==> config.mk <==
export PLATFORM = asap7
export DESIGN_NAME = bus_xfer_ctrl_flat
export DESIGN_NICKNAME = d
export VERILOG_FILES = /design/src/rtl/bus_pkg.sv /design/src/rtl/bus_xfer_ctrl_if.sv /design/src/rtl/bus_onehot_enc.sv /design/src/rtl/bus_xfer_ctrl.sv /design/src/flat_wrapper.sv
export SDC_FILE = /design/constraint.sdc
export NUM_CORES = 1
export LEC_CHECK = 0
export BUFFER_PORTS_ARGS = -buffer_cell BUFx2_ASAP7_75t_R
export CORE_UTILIZATION = 40
export CORNER = BC
export DETAILED_ROUTE_END_ITERATION = 12
export PLACE_DENSITY = 0.73
export SETUP_SLACK_MARGIN = 50.0
export SYNTH_ARGS = -nofsm -noshare
export SYNTH_HDL_FRONTEND = slang
export SYNTH_SLANG_ARGS = --single-unit
==> constraint.sdc <==
# times in ps, capacitances in fF
create_clock -name clk -period 260 [get_ports clk]
set_clock_uncertainty 20 [all_clocks]
set_input_delay 39 -clock clk [delete_from_list [all_inputs] [get_ports clk]]
set_output_delay 39 -clock clk [all_outputs]
set_load 2 [all_outputs]
==> src/rtl/bus_pkg.sv <==
// Shared bus definitions: controller state encoding, burst length width and a
// one-hot to index helper reusable by the arbiter.
package bus_pkg;

   typedef enum logic [1:0] {StIdle, StXfer, StDone} state_e;

   localparam int unsigned LEN_W = 4;

   // OR-reduction encoder; result is only meaningful for a one-hot input.
   function automatic int unsigned onehot_to_idx(input logic [31:0] oh);
      int unsigned idx;
      idx = 0;
      for (int unsigned i = 0; i < 32; i++) begin
         if (oh[i]) idx |= i;
      end
      return idx;
   endfunction

endpackage

==> src/rtl/bus_xfer_ctrl_if.sv <==
// Master-side request/response and slave-side bus signals of the transfer
// controller. The master modport is the controller's view.
interface bus_xfer_ctrl_if #(
   parameter int unsigned NUM_MASTERS = 4,
   parameter int unsigned AW          = 8,
   parameter int unsigned DW          = 8
);
   logic [NUM_MASTERS-1:0]    grant;
   logic [NUM_MASTERS*AW-1:0] m_addr;
   logic [NUM_MASTERS*DW-1:0] m_wdata;
   logic [NUM_MASTERS-1:0]    m_we;
   logic [NUM_MASTERS*4-1:0]  m_len;
   logic [NUM_MASTERS-1:0]    m_ack;
   logic [DW-1:0]             m_rdata;
   logic [NUM_MASTERS-1:0]    m_done;
   logic [NUM_MASTERS-1:0]    m_err;
   logic                      bus_busy;
   logic                      grant_err;
   logic                      s_valid;
   logic [AW-1:0]             s_addr;
   logic                      s_we;
   logic [DW-1:0]             s_wdata;
   logic                      s_ready;
   logic [DW-1:0]             s_rdata;

   modport master (
      input  grant, m_addr, m_wdata, m_we, m_len, s_ready, s_rdata,
      output m_ack, m_rdata, m_done, m_err, bus_busy, grant_err,
             s_valid, s_addr, s_we, s_wdata
   );

   modport slave (
      output grant, m_addr, m_wdata, m_we, m_len, s_ready, s_rdata,
      input  m_ack, m_rdata, m_done, m_err, bus_busy, grant_err,
             s_valid, s_addr, s_we, s_wdata
   );
endinterface

==> src/rtl/bus_onehot_enc.sv <==
// One-hot encoder: index of the set bit, any-bit-set flag, and an exactly-one
// check used to validate grants.
module bus_onehot_enc
   import bus_pkg::*;
#(
   parameter int unsigned N = 4,
   localparam int unsigned IW = (N > 1) ? $clog2(N) : 1
) (
   input  logic [N-1:0]  onehot_i,
   output logic [IW-1:0] idx_o,
   output logic          valid_o,
   output logic          onehot_ok_o
);
   logic [31:0] oh_ext;

   assign oh_ext      = 32'(onehot_i);
   assign idx_o       = IW'(onehot_to_idx(oh_ext));
   assign valid_o     = |onehot_i;
   assign onehot_ok_o = valid_o && ((onehot_i & (onehot_i - N'(1))) == '0);
endmodule

==> src/rtl/bus_xfer_ctrl.sv <==
// Executes the granted master's burst on the shared slave bus and reports
// per-beat ack, end-of-burst done and timeout error back to that master.
module bus_xfer_ctrl
   import bus_pkg::*;
#(
   parameter int unsigned NUM_MASTERS = 4,
   parameter int unsigned AW          = 8,
   parameter int unsigned DW          = 8,
   parameter int unsigned TIMEOUT     = 15
) (
   input  logic             clk,
   input  logic             reset,
   bus_xfer_ctrl_if.master  bus
);
   localparam int unsigned IW = (NUM_MASTERS > 1) ? $clog2(NUM_MASTERS) : 1;

   state_e                 state_q, state_d;
   logic [IW-1:0]          owner_q, owner_d;
   logic [AW-1:0]          addr_q, addr_d;
   logic [LEN_W-1:0]       len_q, len_d;
   logic                   we_q, we_d;
   logic [7:0]             wait_cnt_q, wait_cnt_d;
   logic                   err_q, err_d;
   logic [NUM_MASTERS-1:0] ack_q, ack_d;
   logic [DW-1:0]          rdata_q, rdata_d;
   logic                   gerr_q, gerr_d;

   logic [IW-1:0]          g_idx;
   logic                   g_valid;
   logic                   g_ok;
   logic [NUM_MASTERS-1:0] owner_oh;

   bus_onehot_enc #(
      .N (NUM_MASTERS)
   ) u_grant_enc (
      .onehot_i    (bus.grant),
      .idx_o       (g_idx),
      .valid_o     (g_valid),
      .onehot_ok_o (g_ok)
   );

   assign owner_oh = NUM_MASTERS'(1) << owner_q;

   always_ff @(posedge clk or negedge reset) begin
      if (!reset) begin
         state_q    <= StIdle;
         owner_q    <= '0;
         addr_q     <= '0;
         len_q      <= '0;
         we_q       <= 1'b0;
         wait_cnt_q <= '0;
         err_q      <= 1'b0;
         ack_q      <= '0;
         rdata_q    <= '0;
         gerr_q     <= 1'b0;
      end else begin
         state_q    <= state_d;
         owner_q    <= owner_d;
         addr_q     <= addr_d;
         len_q      <= len_d;
         we_q       <= we_d;
         wait_cnt_q <= wait_cnt_d;
         err_q      <= err_d;
         ack_q      <= ack_d;
         rdata_q    <= rdata_d;
         gerr_q     <= gerr_d;
      end
   end

   always_comb begin
      state_d    = state_q;
      owner_d    = owner_q;
      addr_d     = addr_q;
      len_d      = len_q;
      we_d       = we_q;
      wait_cnt_d = wait_cnt_q;
      err_d      = err_q;
      ack_d      = '0;
      rdata_d    = rdata_q;
      gerr_d     = gerr_q;

      unique case (state_q)
         StIdle: begin
            if (g_ok) begin
               owner_d    = g_idx;
               addr_d     = bus.m_addr[g_idx*AW +: AW];
               len_d      = bus.m_len[g_idx*LEN_W +: LEN_W];
               we_d       = bus.m_we[g_idx];
               wait_cnt_d = '0;
               err_d      = 1'b0;
               state_d    = StXfer;
            end else if (g_valid) begin
               gerr_d = 1'b1;
            end
         end
         StXfer: begin
            if (bus.s_ready) begin
               addr_d     = addr_q + AW'(1);
               wait_cnt_d = '0;
               ack_d      = owner_oh;
               if (!we_q) rdata_d = bus.s_rdata;
               if (len_q == '0) state_d = StDone;
               else             len_d   = len_q - LEN_W'(1);
            end else begin
               wait_cnt_d = wait_cnt_q + 8'd1;
               // Abort drops any remaining beats; DONE reports it via m_err.
               if (wait_cnt_d == 8'(TIMEOUT)) begin
                  state_d = StDone;
                  err_d   = 1'b1;
               end
            end
         end
         StDone:  state_d = StIdle;
         default: state_d = StIdle;
      endcase
   end

   always_comb begin
      bus.s_valid   = (state_q == StXfer);
      bus.s_addr    = addr_q;
      bus.s_we      = (state_q == StXfer) && we_q;
      bus.s_wdata   = (state_q == StXfer) ? bus.m_wdata[owner_q*DW +: DW] : '0;
      bus.bus_busy  = (state_q != StIdle);
      bus.m_ack     = ack_q;
      bus.m_rdata   = rdata_q;
      bus.m_done    = (state_q == StDone) ? owner_oh : '0;
      bus.m_err     = (state_q == StDone && err_q) ? owner_oh : '0;
      bus.grant_err = gerr_q;
   end
endmodule
==> src/flat_wrapper.sv <==
// flat-port wrapper written by rule: the top's interface ports become plain ports
module bus_xfer_ctrl_flat import bus_pkg::*;
#(
   parameter int unsigned NUM_MASTERS = 4,
   parameter int unsigned AW          = 8,
   parameter int unsigned DW          = 8,
   parameter int unsigned TIMEOUT     = 15
)
  (clk, reset, bus_grant, bus_m_addr, bus_m_wdata, bus_m_we, bus_m_len, bus_s_ready, bus_s_rdata, bus_m_ack, bus_m_rdata, bus_m_done, bus_m_err, bus_bus_busy, bus_grant_err, bus_s_valid, bus_s_addr, bus_s_we, bus_s_wdata);
  bus_xfer_ctrl_if #(.NUM_MASTERS(NUM_MASTERS), .AW(AW), .DW(DW)) bus_i ();
  input  logic clk;
  input  logic reset;
  input wire logic [$bits(bus_i.grant)-1:0] bus_grant;
  input wire logic [$bits(bus_i.m_addr)-1:0] bus_m_addr;
  input wire logic [$bits(bus_i.m_wdata)-1:0] bus_m_wdata;
  input wire logic [$bits(bus_i.m_we)-1:0] bus_m_we;
  input wire logic [$bits(bus_i.m_len)-1:0] bus_m_len;
  input wire logic [$bits(bus_i.s_ready)-1:0] bus_s_ready;
  input wire logic [$bits(bus_i.s_rdata)-1:0] bus_s_rdata;
  output wire logic [$bits(bus_i.m_ack)-1:0] bus_m_ack;
  output wire logic [$bits(bus_i.m_rdata)-1:0] bus_m_rdata;
  output wire logic [$bits(bus_i.m_done)-1:0] bus_m_done;
  output wire logic [$bits(bus_i.m_err)-1:0] bus_m_err;
  output wire logic [$bits(bus_i.bus_busy)-1:0] bus_bus_busy;
  output wire logic [$bits(bus_i.grant_err)-1:0] bus_grant_err;
  output wire logic [$bits(bus_i.s_valid)-1:0] bus_s_valid;
  output wire logic [$bits(bus_i.s_addr)-1:0] bus_s_addr;
  output wire logic [$bits(bus_i.s_we)-1:0] bus_s_we;
  output wire logic [$bits(bus_i.s_wdata)-1:0] bus_s_wdata;
  assign bus_i.grant = bus_grant;
  assign bus_i.m_addr = bus_m_addr;
  assign bus_i.m_wdata = bus_m_wdata;
  assign bus_i.m_we = bus_m_we;
  assign bus_i.m_len = bus_m_len;
  assign bus_i.s_ready = bus_s_ready;
  assign bus_i.s_rdata = bus_s_rdata;
  assign bus_m_ack = bus_i.m_ack;
  assign bus_m_rdata = bus_i.m_rdata;
  assign bus_m_done = bus_i.m_done;
  assign bus_m_err = bus_i.m_err;
  assign bus_bus_busy = bus_i.bus_busy;
  assign bus_grant_err = bus_i.grant_err;
  assign bus_s_valid = bus_i.s_valid;
  assign bus_s_addr = bus_i.s_addr;
  assign bus_s_we = bus_i.s_we;
  assign bus_s_wdata = bus_i.s_wdata;
  bus_xfer_ctrl #(.NUM_MASTERS(NUM_MASTERS), .AW(AW), .DW(DW), .TIMEOUT(TIMEOUT)) u_core (.clk(clk), .reset(reset), .bus(bus_i));
endmodule
# Word level (Yosys, flattened, before mapping)
# Index checks and enable logic that the tools add are counted.
# op_classes
reduce_logical	17
n_eq_ne	10
n_bitwise	3
order_cmp	1
n_shift	4
n_addsub	4
muxes	29
# op_table
cell	n
$shiftx A32 B6 Y8	2
$mux W8	5
$pmux W8 S2	2
$mux W4	7
$add A8 B1 Y8 const B	2
$shiftx A16 B5 Y4	1
$mux W2	6
$reduce_and A3 Y1	4
$eq A8 B4 Y1 const B	1
$logic_not A4 Y1	2
$pmux W4 S2	1
$reduce_and A4 Y1	2
$sub A4 B1 Y4 const B	2
$ne A2 B2 Y1 const B	3
$ne A3 B2 Y1 const B	2
$mux W1	5
$and A4 B4 Y4	1
$ne A2 B1 Y1 const B	2
$pmux W2 S2	1
$reduce_and A2 Y1	2
$reduce_bool A2 Y1	2
$reduce_or A4 Y1	1
$shl A1 B2 Y4 const A	1
$logic_and A1 B1 Y1	3
other kinds (7)	8
# totals
wordCells	78
ff_bits	39
output_inout_bits	40
inputBits	99

# Logic depth before layout (Yosys ltp)
# Gate-level depths: netlist (run 1).
# logic_depth
ltp_word	6
ltp_mapped	8
ltp_nobuf	6

# By module
# Synthesis (run 1) repeated with hierarchy kept, for this count alone.
# unflattened
cells_unflattened	372
hier_area_um2	43.900
# by_module_without_submodules
mod	cells_each	instances	area_per_inst_um2
bus_xfer_ctrl	362	1	42.836
bus_onehot_enc	10	1	1.064

# Worst setup path after synthesis (run 1)
# Ideal clock, no wire load.
# synth_timing
path_kind	reg2out
from	register u_core.state_q[0]
to	output bus_s_wdata[0]
arrival_ps	178.5
path_stages_with_launch	7
required_ps	201.0
slack_ps	22.5
path_buffers	2
path_cell_list	DFFASRHQNx1 BUFx2 INVx2 NAND2x1 INVx2 BUFx2 OA211x2
# synth_via
elab_chain_cells	2
# synth_lines
item	line	rtl
start: declaration	bus_xfer_ctrl.sv:17	state_e state_q, state_d;
start signal: assignment	bus_xfer_ctrl.sv:46	state_q <= StIdle;
start signal: assignment	bus_xfer_ctrl.sv:57	state_q <= state_d;
$eq A2 B1 Y1	n/a	
via bus_s_valid	flat_wrapper.sv:26	output wire logic [$bits(bus_i.s_valid)-1:0] bus_s_valid;
$mux W8	bus_xfer_ctrl.sv:122	bus.s_wdata = (state_q == StXfer) ? bus.m_wdata[owner_q*DW +: DW] : '0;
end: declaration	flat_wrapper.sv:29	output wire logic [$bits(bus_i.s_wdata)-1:0] bus_s_wdata;
# The timed path passes the listed nets, and every way through them passes these cells.

# Final worst setup path (run 1)
# layout_timing
from	register u_core.owner_q[1]
to	output bus_s_wdata[7]
# layout_via
elab_chain_cells	2
# layout_lines
item	line	rtl
start: declaration	bus_xfer_ctrl.sv:18	logic [IW-1:0] owner_q, owner_d;
start signal: assignment	bus_xfer_ctrl.sv:58	owner_q <= owner_d;
$shiftx A32 B6 Y8	bus_xfer_ctrl.sv:122	
$mux W8	bus_xfer_ctrl.sv:122	
# No other way between the ends.

==> results.py, run 1 <==
metrics = {
    "flow_run": {
        "maxCapViolations": 0,
    },
    "clock_tree": {
        "clock_path_buffers": 2,
        "clk_latency_ps": 43,
        "tritoncts": "done",
        "path_clk_slew_ps": 18,
        "cts.sinks": 39,
        "cts-root-buf": "BUFx4",
        "cts_buffers": 5,
        "cts_max_level": 2,
    },
    "yosys": {
        "synth.most_common_cell": "AO21x1",
        "async_reset_ff_share_pct": 100,
        "synthTopCellsByCount": "AO21x1 (49), INVx1 (48), DFFASRHQNx1 (39)",
        "synth-compound-area-share_pct": 35.3,
        "synthesis.area_um2": 45.8,
        "yosysWarnings": 1,
        "synth-simple-area-share_pct": 22.6,
        "ys_ff_latch": 39,
        "synthXorXnorAreaFrac_pct": 0.350,
        "netlist_instances": 376,
        "synthFlopType": "DFFASRHQNx1",
        "synthAdderAreaFrac_pct": 0,
        "yosysTopAreaCell": "DFFASRHQNx1",
        "ys_seq_area_share_pct": 32.3,
        "synth_comb_area_leader": "compound AO/OA/AOI/OAI gates",
        "avgSynthCellArea_um2": 0.122,
        "synth.distinct_cells": 37,
        "synth.top_cells.by_area": "DFFASRHQNx1 (32%), AO21x1 (9.4%), AND3x1 (5.5%)",
        "netlist.area_leader.share_pct": 32.3,
    },
    "worst_setup_path": {
        "crit_chain": "BUFx6f -> AND2x2 -> AO21x1 -> OR2x2 -> OA211x2 -> BUFx3",
        "worstPathRequired_ps": 201,
        "start_kind": "register",
        "crit_arrival_ps": 202,
        "crit_slowest_cell": "DFFASRHQNx1",
        "critPathKind": "register to output port",
        "crit_family": "flip-flops",
        "path_buf_inv": 2,
        "end_kind": "output port",
        "max_stage_delay_ps": 51,
        "worstPathMaxFanout": 11,
    },
    "drt": {
        "drtAntennaViolNets": 0,
        "wl_per_cell_um": 1.90,
        "wl_um": 1290,
        "dr.pass1.iters": 4,
        "viasPerCell": 6.71,
        "first_iter_violations": 66,
        "wl_m4_um": 194,
        "routed-wl-m3_um": 602,
        "m2_length_um": 440,
        "drc_errors": 0,
        "vias": 4536,
    },
    "global_routing": {
        "grt_pass1_vias": 4153,
        "grt_pass1_wl_um": 1980,
        "grt_max_degree": 40,
        "m4_usage_pct": 4.00,
        "grt-busiest-layer": "M2",
        "use_m2_pct": 20.5,
        "m3_usage_pct": 17.7,
        "gr-total-overflow": 0,
        "grt_use_total_pct": 9.20,
    },
    "sta": {
        "grt_setup_unrepaired": "true",
        "finalSetupTns_ps": -1.15,
        "whs_ps": 1.76,
        "fin_crit_ps": 261,
        "timing.slew.headroom_pct": 57.6,
        "fmax_ghz": 3.84,
        "layout_worst_path_cycle_share_pct": 100,
        "layout_setup_ws_ps": -0.582,
        "setup_viol": 3,
        "worstMarginPinSlew_ps": 136,
        "finalHoldViolations": 0,
        "drv_slew": 0,
    },
    "cells_and_area": {
        "layout.cells.non_filler": 676,
        "final_layout_size_suffix_gt1_share_pct": 52.3,
        "nNetsFinal": 696,
        "n_antenna_cell": 0,
        "utilization_pct": 59.3,
        "area_growth_syn_to_layout_pct": 45.0,
        "postLayoutCellArea_um2": 66.4,
    },
    "die": {
        "rows": 39,
        "start_util_pct": 40.9,
        "die-width_um": 12.7,
        "coreArea_um2": 112,
        "ios": 139,
        "die-area_um2": 161,
        "fp.dieH_um": 12.7,
    },
    "placement": {
        "dp_cells": 615,
        "dp_slack_ps": 30.6,
        "placed_area_um2": 58.7,
        "routabilityCongestion": 0.566,
        "dp_hpwl_um": 922,
        "port_buffers": 138,
    },
    "status": {
        "failed_checks": "setup timing",
        "run_status": "finished with violations",
    },
    "power_and_ir_drop": {
        "power_mw": 1.72,
        "p_per_area_mw_per_mm2": 25900,
        "ir_drop_uv": 12700,
        "power.leakage_nw": 37.4,
    },
    "hold_path": {
        "hp-class": "input port to register",
    },
}
==> tightest hold or removal path, cell delays in order <==
cell and delay, ps:
BUFx2 11, BUFx2 12, OA21x2 16
==> state kept, by name, indices dropped and copies added, names as in the netlist <==
signal and flops:
u_core.bus.m_rdata 8, u_core.bus.s_addr 8, u_core.wait_cnt_q 8, u_core.bus.m_ack 4, u_core.len_q 4, u_core.owner_q 2, u_core.state_q 2, u_core.bus.grant_err 1
u_core.err_q 1, u_core.we_q 1
==> routing by layer <==
layer  part of all wire, %  vias up
M1                       -     1733
M2                      34     2359
M3                      47      384
M4                      15       60
M5                     3.7        0
M6                       0        0
M7                       0        -
==> area by class of cell <==
type	count	area (um^2)
tie	39	1.71
tap	78	2.27
clock buffer	6	0.744
sequential	39	14.8
timing repair buffer	197	16.8
timing repair inverter	2	0.131
fill	586	45.6
inverter	50	2.43
clock inverter	2	0.175
multi-input combinational	263	27.4
==> cell families (layout without fill, tap and decap cells) <==
family,count (synthesis),count (layout)
compound gates,145,147
xor+xnor,1,1
buf+inv,75,257
flops,39,39
other cells,1,39
simple gates,115,115
==> power breakdown <==
group	switching [mW]	internal, mW	total [mW]
clock	0.0832	0.0772	0.160
combinational	0.520	0.643	1.16
sequential	0.0829	0.313	0.396
==> worst paths after layout <==
check | slack [ps] | start | cells past startpoint | end
setup / recovery | -0.6 | u_core.owner_q[1] | 6 | bus_s_wdata[7]
hold / removal | 2 | bus_s_rdata[0] | 3 | u_core.bus.m_rdata[0]
setup reg to reg | 37 | u_core.state_q[0] | 8 | u_core.bus.s_addr[6]
hold reg to reg | 23 | u_core.bus.s_addr[4] | 1 | u_core.bus.s_addr[4]
max in group asynchronous | 181 | reset | 2 | u_core.bus.s_addr[3]
min in group asynchronous | 6 | reset | 2 | u_core.bus.m_rdata[1]
==> what timing repair did <==
action	4_1_cts	5_1_grt
hold buffers	10	0
gates cloned	3	3
setup buffers	23	14
endpoints found under the setup margin	41	33
hold endpoints to repair	19	0
resized for setup	47	19
pin swaps	6	13
==> cell usage in the layout, fill, tap and decap left out, types with 2 or more instances in the layout <==
| cell | netlist | layout |
|---|---|---|
| AND2x2 | 27 | 24 |
| AND2x4 | 1 | 4 |
| AND3x1 | 29 | 26 |
| AND3x2 | 0 | 2 |
| AO21x1 | 49 | 49 |
| AO21x2 | 1 | 2 |
| AO221x1 | 9 | 9 |
| AO22x1 | 8 | 7 |
| AO32x1 | 6 | 6 |
| AOI211x1 | 2 | 2 |
| AOI21x1 | 7 | 7 |
| AOI22x1 | 4 | 4 |
| BUFx12f | 0 | 3 |
| BUFx2 | 20 | 132 |
| BUFx3 | 2 | 45 |
| BUFx4 | 0 | 6 |
| BUFx6f | 3 | 15 |
| DFFASRHQNx1 | 39 | 39 |
| INVx1 | 48 | 44 |
| INVx2 | 2 | 2 |
| INVx3 | 0 | 3 |
| INVx4 | 0 | 2 |
| INVx5 | 0 | 3 |
| NAND2x1 | 13 | 11 |
| NAND2x2 | 1 | 3 |
| NOR2x1 | 8 | 7 |
| OA211x2 | 17 | 17 |
| OA21x2 | 23 | 24 |
| OAI21x1 | 13 | 13 |
| OR2x2 | 14 | 14 |
| OR3x1 | 13 | 12 |
| OR4x1 | 6 | 6 |
| TIEHIx1 | 1 | 39 |
Note: power is estimated with default switching activity, not from simulation.
==> run 2, diff against run 1 <==
CORE_UTILIZATION = 51   (was 40)
MAX_ROUTING_LAYER = M5   (was default)
PLACE_DENSITY = 0.88   (was 0.73)
==> run 2 against run 1 <==
Effect of this change:
- the flow now finishes without violations
- design area fell by 1.4%
- die area decreased by 18%
- final cell count shrank 2.1%
- clock power fell by 12%
- clock-buffer cell count unchanged
- non-clock buffer count is 4 lower
- maximum frequency up 0.70%
- largest power group unchanged
==> results.py, run 2 (synthesized netlist as in run 1, its figures left out) <==
metrics = {
    "sta": {
        "fmax_ghz": 3.86,
        "grt_setup_unrepaired": "true",
        "layout_worst_path_cycle_share_pct": 99.5,
        "drv_slew": 0,
        "finalHoldViolations": 0,
        "timing.slew.headroom_pct": 58.9,
        "finalSetupTns_ps": 0,
        "fin_crit_ps": 259,
        "setup_viol": 0,
        "worstMarginPinSlew_ps": 132,
    },
    "drt": {
        "routed-wl-m3_um": 620,
        "wl_m4_um": 166,
        "drtAntennaViolNets": 0,
        "vias": 4521,
        "dr.pass1.iters": 4,
        "wl_per_cell_um": 1.94,
        "wl_um": 1280,
        "drc_errors": 0,
        "viasPerCell": 6.83,
        "first_iter_violations": 81,
        "m2_length_um": 441,
    },
    "clock_tree": {
        "cts.sinks": 39,
        "tritoncts": "done",
        "clk_latency_ps": 40,
        "clock_path_buffers": 2,
        "cts_buffers": 5,
        "cts_max_level": 2,
        "cts-root-buf": "BUFx2",
        "path_clk_slew_ps": 30,
    },
    "worst_setup_path": {
        "max_stage_delay_ps": 53,
        "path_buf_inv": 2,
        "worstPathMaxFanout": 12,
        "start_kind": "register",
        "worstRegToRegCells": 9,
        "crit_chain": "BUFx6f -> AND2x2 -> AO21x1 -> OR2x2 -> OA211x2 -> BUFx3",
        "worstPathRequired_ps": 201,
        "crit_arrival_ps": 200,
        "crit_family": "flip-flops",
        "r2r-start": "u_core.state_q[0]",
        "crit_slowest_cell": "DFFASRHQNx1",
        "cp_num_cells": 6,
        "r2r_setup_slack_ps": 35,
        "end_kind": "output port",
        "critPathKind": "register to output port",
        "r2r_end": "u_core.bus.s_addr[2]",
    },
    "global_routing": {
        "grt_use_total_pct": 14.3,
        "gr-total-overflow": 0,
        "grt_pass1_vias": 4226,
        "grt_pass1_wl_um": 1950,
        "grt_max_degree": 40,
    },
    "power_and_ir_drop": {
        "p_switching_mw": 0.687,
        "clockPowerShare_pct": 8.4,
        "cell_internal_pwr_mw": 0.991,
        "pwr-share-comb_pct": 68.0,
        "power_mw": 1.68,
        "swShare_pct": 40.9,
        "p_per_area_mw_per_mm2": 25600,
        "p_seq_share_pct": 23.6,
        "ir_drop_uv": 9860,
        "power.leakage_nw": 36.7,
    },
    "cells_and_area": {
        "final_cell_mix": "BUFx2 (137), AO21x1 (49), BUFx3 (45), INVx1 (44)",
        "final_layout_size_suffix_gt1_share_pct": 52.4,
        "fillers": 407,
        "final_common_cell": "BUFx2",
        "n_antenna_cell": 0,
        "register_area_um2": 14.8,
        "layout.cells.non_filler": 662,
        "nNetsFinal": 692,
        "area_growth_syn_to_layout_pct": 43.0,
        "multi_input_area_um2": 27.6,
        "utilization_pct": 75.5,
    },
    "hold_path": {
        "hold_depth": 4,
        "min_to": "u_core.len_q[3]",
        "hp-start": "bus_m_len[15]",
        "hp-class": "input port to register",
    },
    "die": {
        "coreArea_um2": 86.8,
        "fp.dieH_um": 11.5,
        "ios": 139,
        "die-area_um2": 132,
        "start_util_pct": 52.8,
        "rows": 34,
        "die-width_um": 11.5,
    },
    "placement": {
        "routabilityCongestion": 0.582,
        "dp_hpwl_um": 885,
        "port_buffers": 138,
        "dp_cells": 604,
    },
    "status": {
        "run_status": "finished, final reports clean",
    },
    "flow_run": {
        "maxCapViolations": 0,
    },
}
[run 2: changes by cell type in the layout (fill, tap and decap cells not counted), moves of 2 or more]
cell / previous run / this run
BUFx4: 6 / 0
BUFx2: 132 / 137
BUFx6f: 15 / 12
AND3x4: 1 / 3
INVx4: 2 / 4
NOR2x1: 7 / 5
NOR2x2: 1 / 3
[run 2: layout make-up]
| class | instances | share of cell area (%) |
|---|---|---|
| Timing Repair inverter | 2 | 0.200 |
| Clock inverter | 2 | 0.267 |
| Clock buffer | 6 | 0.913 |
| Tie cell | 39 | 2.60 |
| Multi-Input combinational cell | 263 | 42.2 |
| Sequential cell | 39 | 22.6 |
| Timing Repair Buffer | 193 | 24.5 |
| Inverter | 50 | 3.72 |
| Tap cell | 68 | 3.03 |
[run 2: layer usage]
metal / track usage (%) / vias to the layer above / share of wire [%]
M7: - / - / 0
M6: - / 0 / 0
M1: - / 1725 / -
M2: 24.7 / 2292 / 34
M3: 22.1 / 442 / 48
M4: 3.19 / 62 / 13
M5: 3.51 / 0 / 4.3
[run 2: how the worst max path moves through the flow]
stage	end	slack [ps]	start
after floorplan	u_core.len_q[0]	42	bus_grant[3]
after global placement	u_core.len_q[2]	22	bus_grant[1]
after detailed placement	u_core.len_q[2]	19	bus_grant[1]
after CTS	bus_s_wdata[1]	2	u_core.owner_q[1]
after global routing	bus_s_wdata[7]	-3	u_core.owner_q[1]
final	bus_s_wdata[0]	1	u_core.owner_q[1]
[run 2: timing repair]
item,CTS,global route
endpoints found under the setup margin,40,39
resized for setup,40,35
gates cloned,4,2
setup buffers,23,11
endpoints found under the hold margin,13,0
pin swaps,6,17
hold buffers,10,0
[run 2: through the flow]
step	instance area (um^2)	setup slack (ps)	hold slack, ps
after floorplan	47.7	41.7	2.10
after global routing	65.5	-2.98	1.68
after detailed placement	58.3	18.8	21.2
after CTS	63.2	1.66	2.12
after global placement	58.3	22.1	21.4
final	65.5	1.24	1.88
[run 2: worst min-delay path, cell delays in order]
cell and delay [ps]:
BUFx2 11, AOI21x1 6, AO21x1 14, OAI22x1 6
[run 2: power groups by stage]
stage / Sequential [mW] / Clock, mW / Combinational [mW]
final: 0.395 / 0.141 / 1.14
after global routing: 0.400 / 0.146 / 1.18
after CTS: 0.392 / 0.139 / 1.01
after detailed placement: 0.412 / 0 / 0.837
after global placement: 0.409 / 0 / 0.824
after floorplan: 0.381 / 0 / 0.690
==> run 3, diff against run 2 <==
HOLD_SLACK_MARGIN = 15.0   (was default)
==> run 3 against run 2 <==
Effect of this change:
- die area unchanged
- setup slack better by 1.5 ps
- design area up 2.2%
- non-clock buffer count up 20
- sequential share of layout area down 0.49 points
- maximum frequency up 0.58%
- sequential cell count unchanged
- total power up 0.47%
==> results.py, run 3 (synthesized netlist as in run 1, its figures left out) <==
metrics = {
    "status": {
        "run_status": "finished, final reports clean",
    },
    "cells_and_area": {
        "layout.cells.non_filler": 682,
        "n_antenna_cell": 0,
        "final_cell_mix": "BUFx2 (157), AO21x1 (49), BUFx3 (45), INVx1 (44)",
        "area_growth_syn_to_layout_pct": 46.2,
        "nNetsFinal": 712,
        "final_layout_size_suffix_gt1_share_pct": 53.9,
        "postLayoutCellArea_um2": 67.0,
        "final_common_cell": "BUFx2",
    },
    "drt": {
        "wl_um": 1320,
        "first_iter_violations": 66,
        "viasPerCell": 6.80,
        "drtAntennaViolNets": 0,
        "wl_per_cell_um": 1.93,
        "dr.pass1.iters": 4,
        "drc_errors": 0,
        "vias": 4640,
    },
    "sta": {
        "layout_setup_ws_ps": 2.74,
        "fin_crit_ps": 257,
        "timing.slew.headroom_pct": 64.9,
        "whs_ps": 15.2,
        "setup_viol": 0,
        "worstMarginPinSlew_ps": 112,
        "grt_setup_unrepaired": "true",
        "layout_worst_path_cycle_share_pct": 98.9,
        "drv_slew": 0,
        "fmax_ghz": 3.89,
        "finalHoldViolations": 0,
    },
    "placement": {
        "placed_area_um2": 58.3,
        "dp_cells": 604,
        "routabilityCongestion": 0.582,
        "dp_slack_ps": 18.8,
        "dp_hpwl_um": 885,
        "port_buffers": 138,
    },
    "die": {
        "rows": 34,
        "ios": 139,
        "die-width_um": 11.5,
        "start_util_pct": 52.8,
        "die-area_um2": 132,
        "fp.dieH_um": 11.5,
        "coreArea_um2": 86.8,
    },
    "worst_setup_path": {
        "critPathKind": "register to output port",
        "end_kind": "output port",
        "worstPathMaxFanout": 12,
        "crit_arrival_ps": 198,
        "start_kind": "register",
        "worstPathRequired_ps": 201,
    },
    "global_routing": {
        "grt_use_total_pct": 14.7,
        "gr-total-overflow": 0,
        "grt_pass1_wl_um": 2000,
        "grt_max_degree": 33,
        "grt_pass1_vias": 4326,
    },
    "clock_tree": {
        "tritoncts": "done",
        "clk_latency_ps": 40,
        "cts.sinks": 39,
        "clock_path_buffers": 2,
        "cts-root-buf": "BUFx2",
        "cts_buffers": 5,
        "path_clk_slew_ps": 31,
        "cts_max_level": 2,
    },
    "flow_run": {
        "maxCapViolations": 0,
    },
    "power_and_ir_drop": {
        "power_mw": 1.69,
        "p_per_area_mw_per_mm2": 25200,
        "power.leakage_nw": 37.5,
        "ir_drop_uv": 10100,
    },
    "hold_path": {
        "hp-class": "input port to register",
    },
}
run 3: cell types whose count changed in the layout (fill, tap and decap cells not counted), sizes merged:
cell	previous run	this run
BUF	199	219
run 3: metal layers:
layer / routed length, um / GRT usage [%]
M7: 0 / -
M3: 661 / 23.0
M4: 158 / 3.40
M6: 0 / -
M5: 49 / 3.36
M2: 449 / 25.1
run 3: power by group:
| group | total, mW | leakage [nW] | switching, mW | internal, mW |
|---|---|---|---|---|
| combinational | 1.15 | 32.6 | 0.524 | 0.626 |
| sequential | 0.395 | 4.36 | 0.0830 | 0.312 |
| clock | 0.140 | 0.576 | 0.0827 | 0.0575 |
run 3: path summary, 6_finish.rpt:
| path | from | endpoint | slack (ps) | depth (start not counted) |
|---|---|---|---|---|
| setup / recovery | u_core.owner_q[1] | bus_s_wdata[0] | 3 | 6 |
| hold / removal | bus_m_addr[31] | u_core.bus.s_addr[7] | 15 | 6 |
| setup reg to reg | u_core.state_q[0] | u_core.bus.s_addr[2] | 37 | 9 |
| hold reg to reg | u_core.bus.s_addr[4] | u_core.bus.s_addr[4] | 22 | 1 |
| max in group asynchronous | reset | u_core.wait_cnt_q[1] | 153 | 5 |
| min in group asynchronous | reset | u_core.we_q | 20 | 5 |
run 3: final cells by class:
cell class	count	area [um^2]
well taps	68	1.98
flip-flops and latches	39	14.8
repair buffers	213	17.5
fillers	392	19.8
inverters	50	2.43
repair inverters	2	0.131
clock buffers	6	0.598
tie cells	39	1.71
clock inverters	2	0.175
multi-input cells	263	27.6
run 3: timing repair:
action | 4_1_cts | 5_1_grt
pin swaps | 6 | 18
gates resized for setup | 40 | 35
setup endpoints to repair | 40 | 39
cloned | 4 | 2
endpoints found under the hold margin | 51 | 0
hold buffers | 30 | 0
setup buffers | 23 | 11
run 3: metrics by stage:
stage / util (%) / setup TNS (ps)
floorplan: - / 0
global placement: 67.2 / 0
detailed placement: 67.2 / 0
CTS: 74.6 / 0
global route: 77.2 / -8.09
finish: 77.2 / 0
run 3: critical path, cell delays in order, from the launching register on:
cell and delay, ps:
DFFASRHQNx1 52, BUFx6f 20, AND2x2 16, AO21x1 15, OR2x2 15, OA211x2 24, BUFx3 14
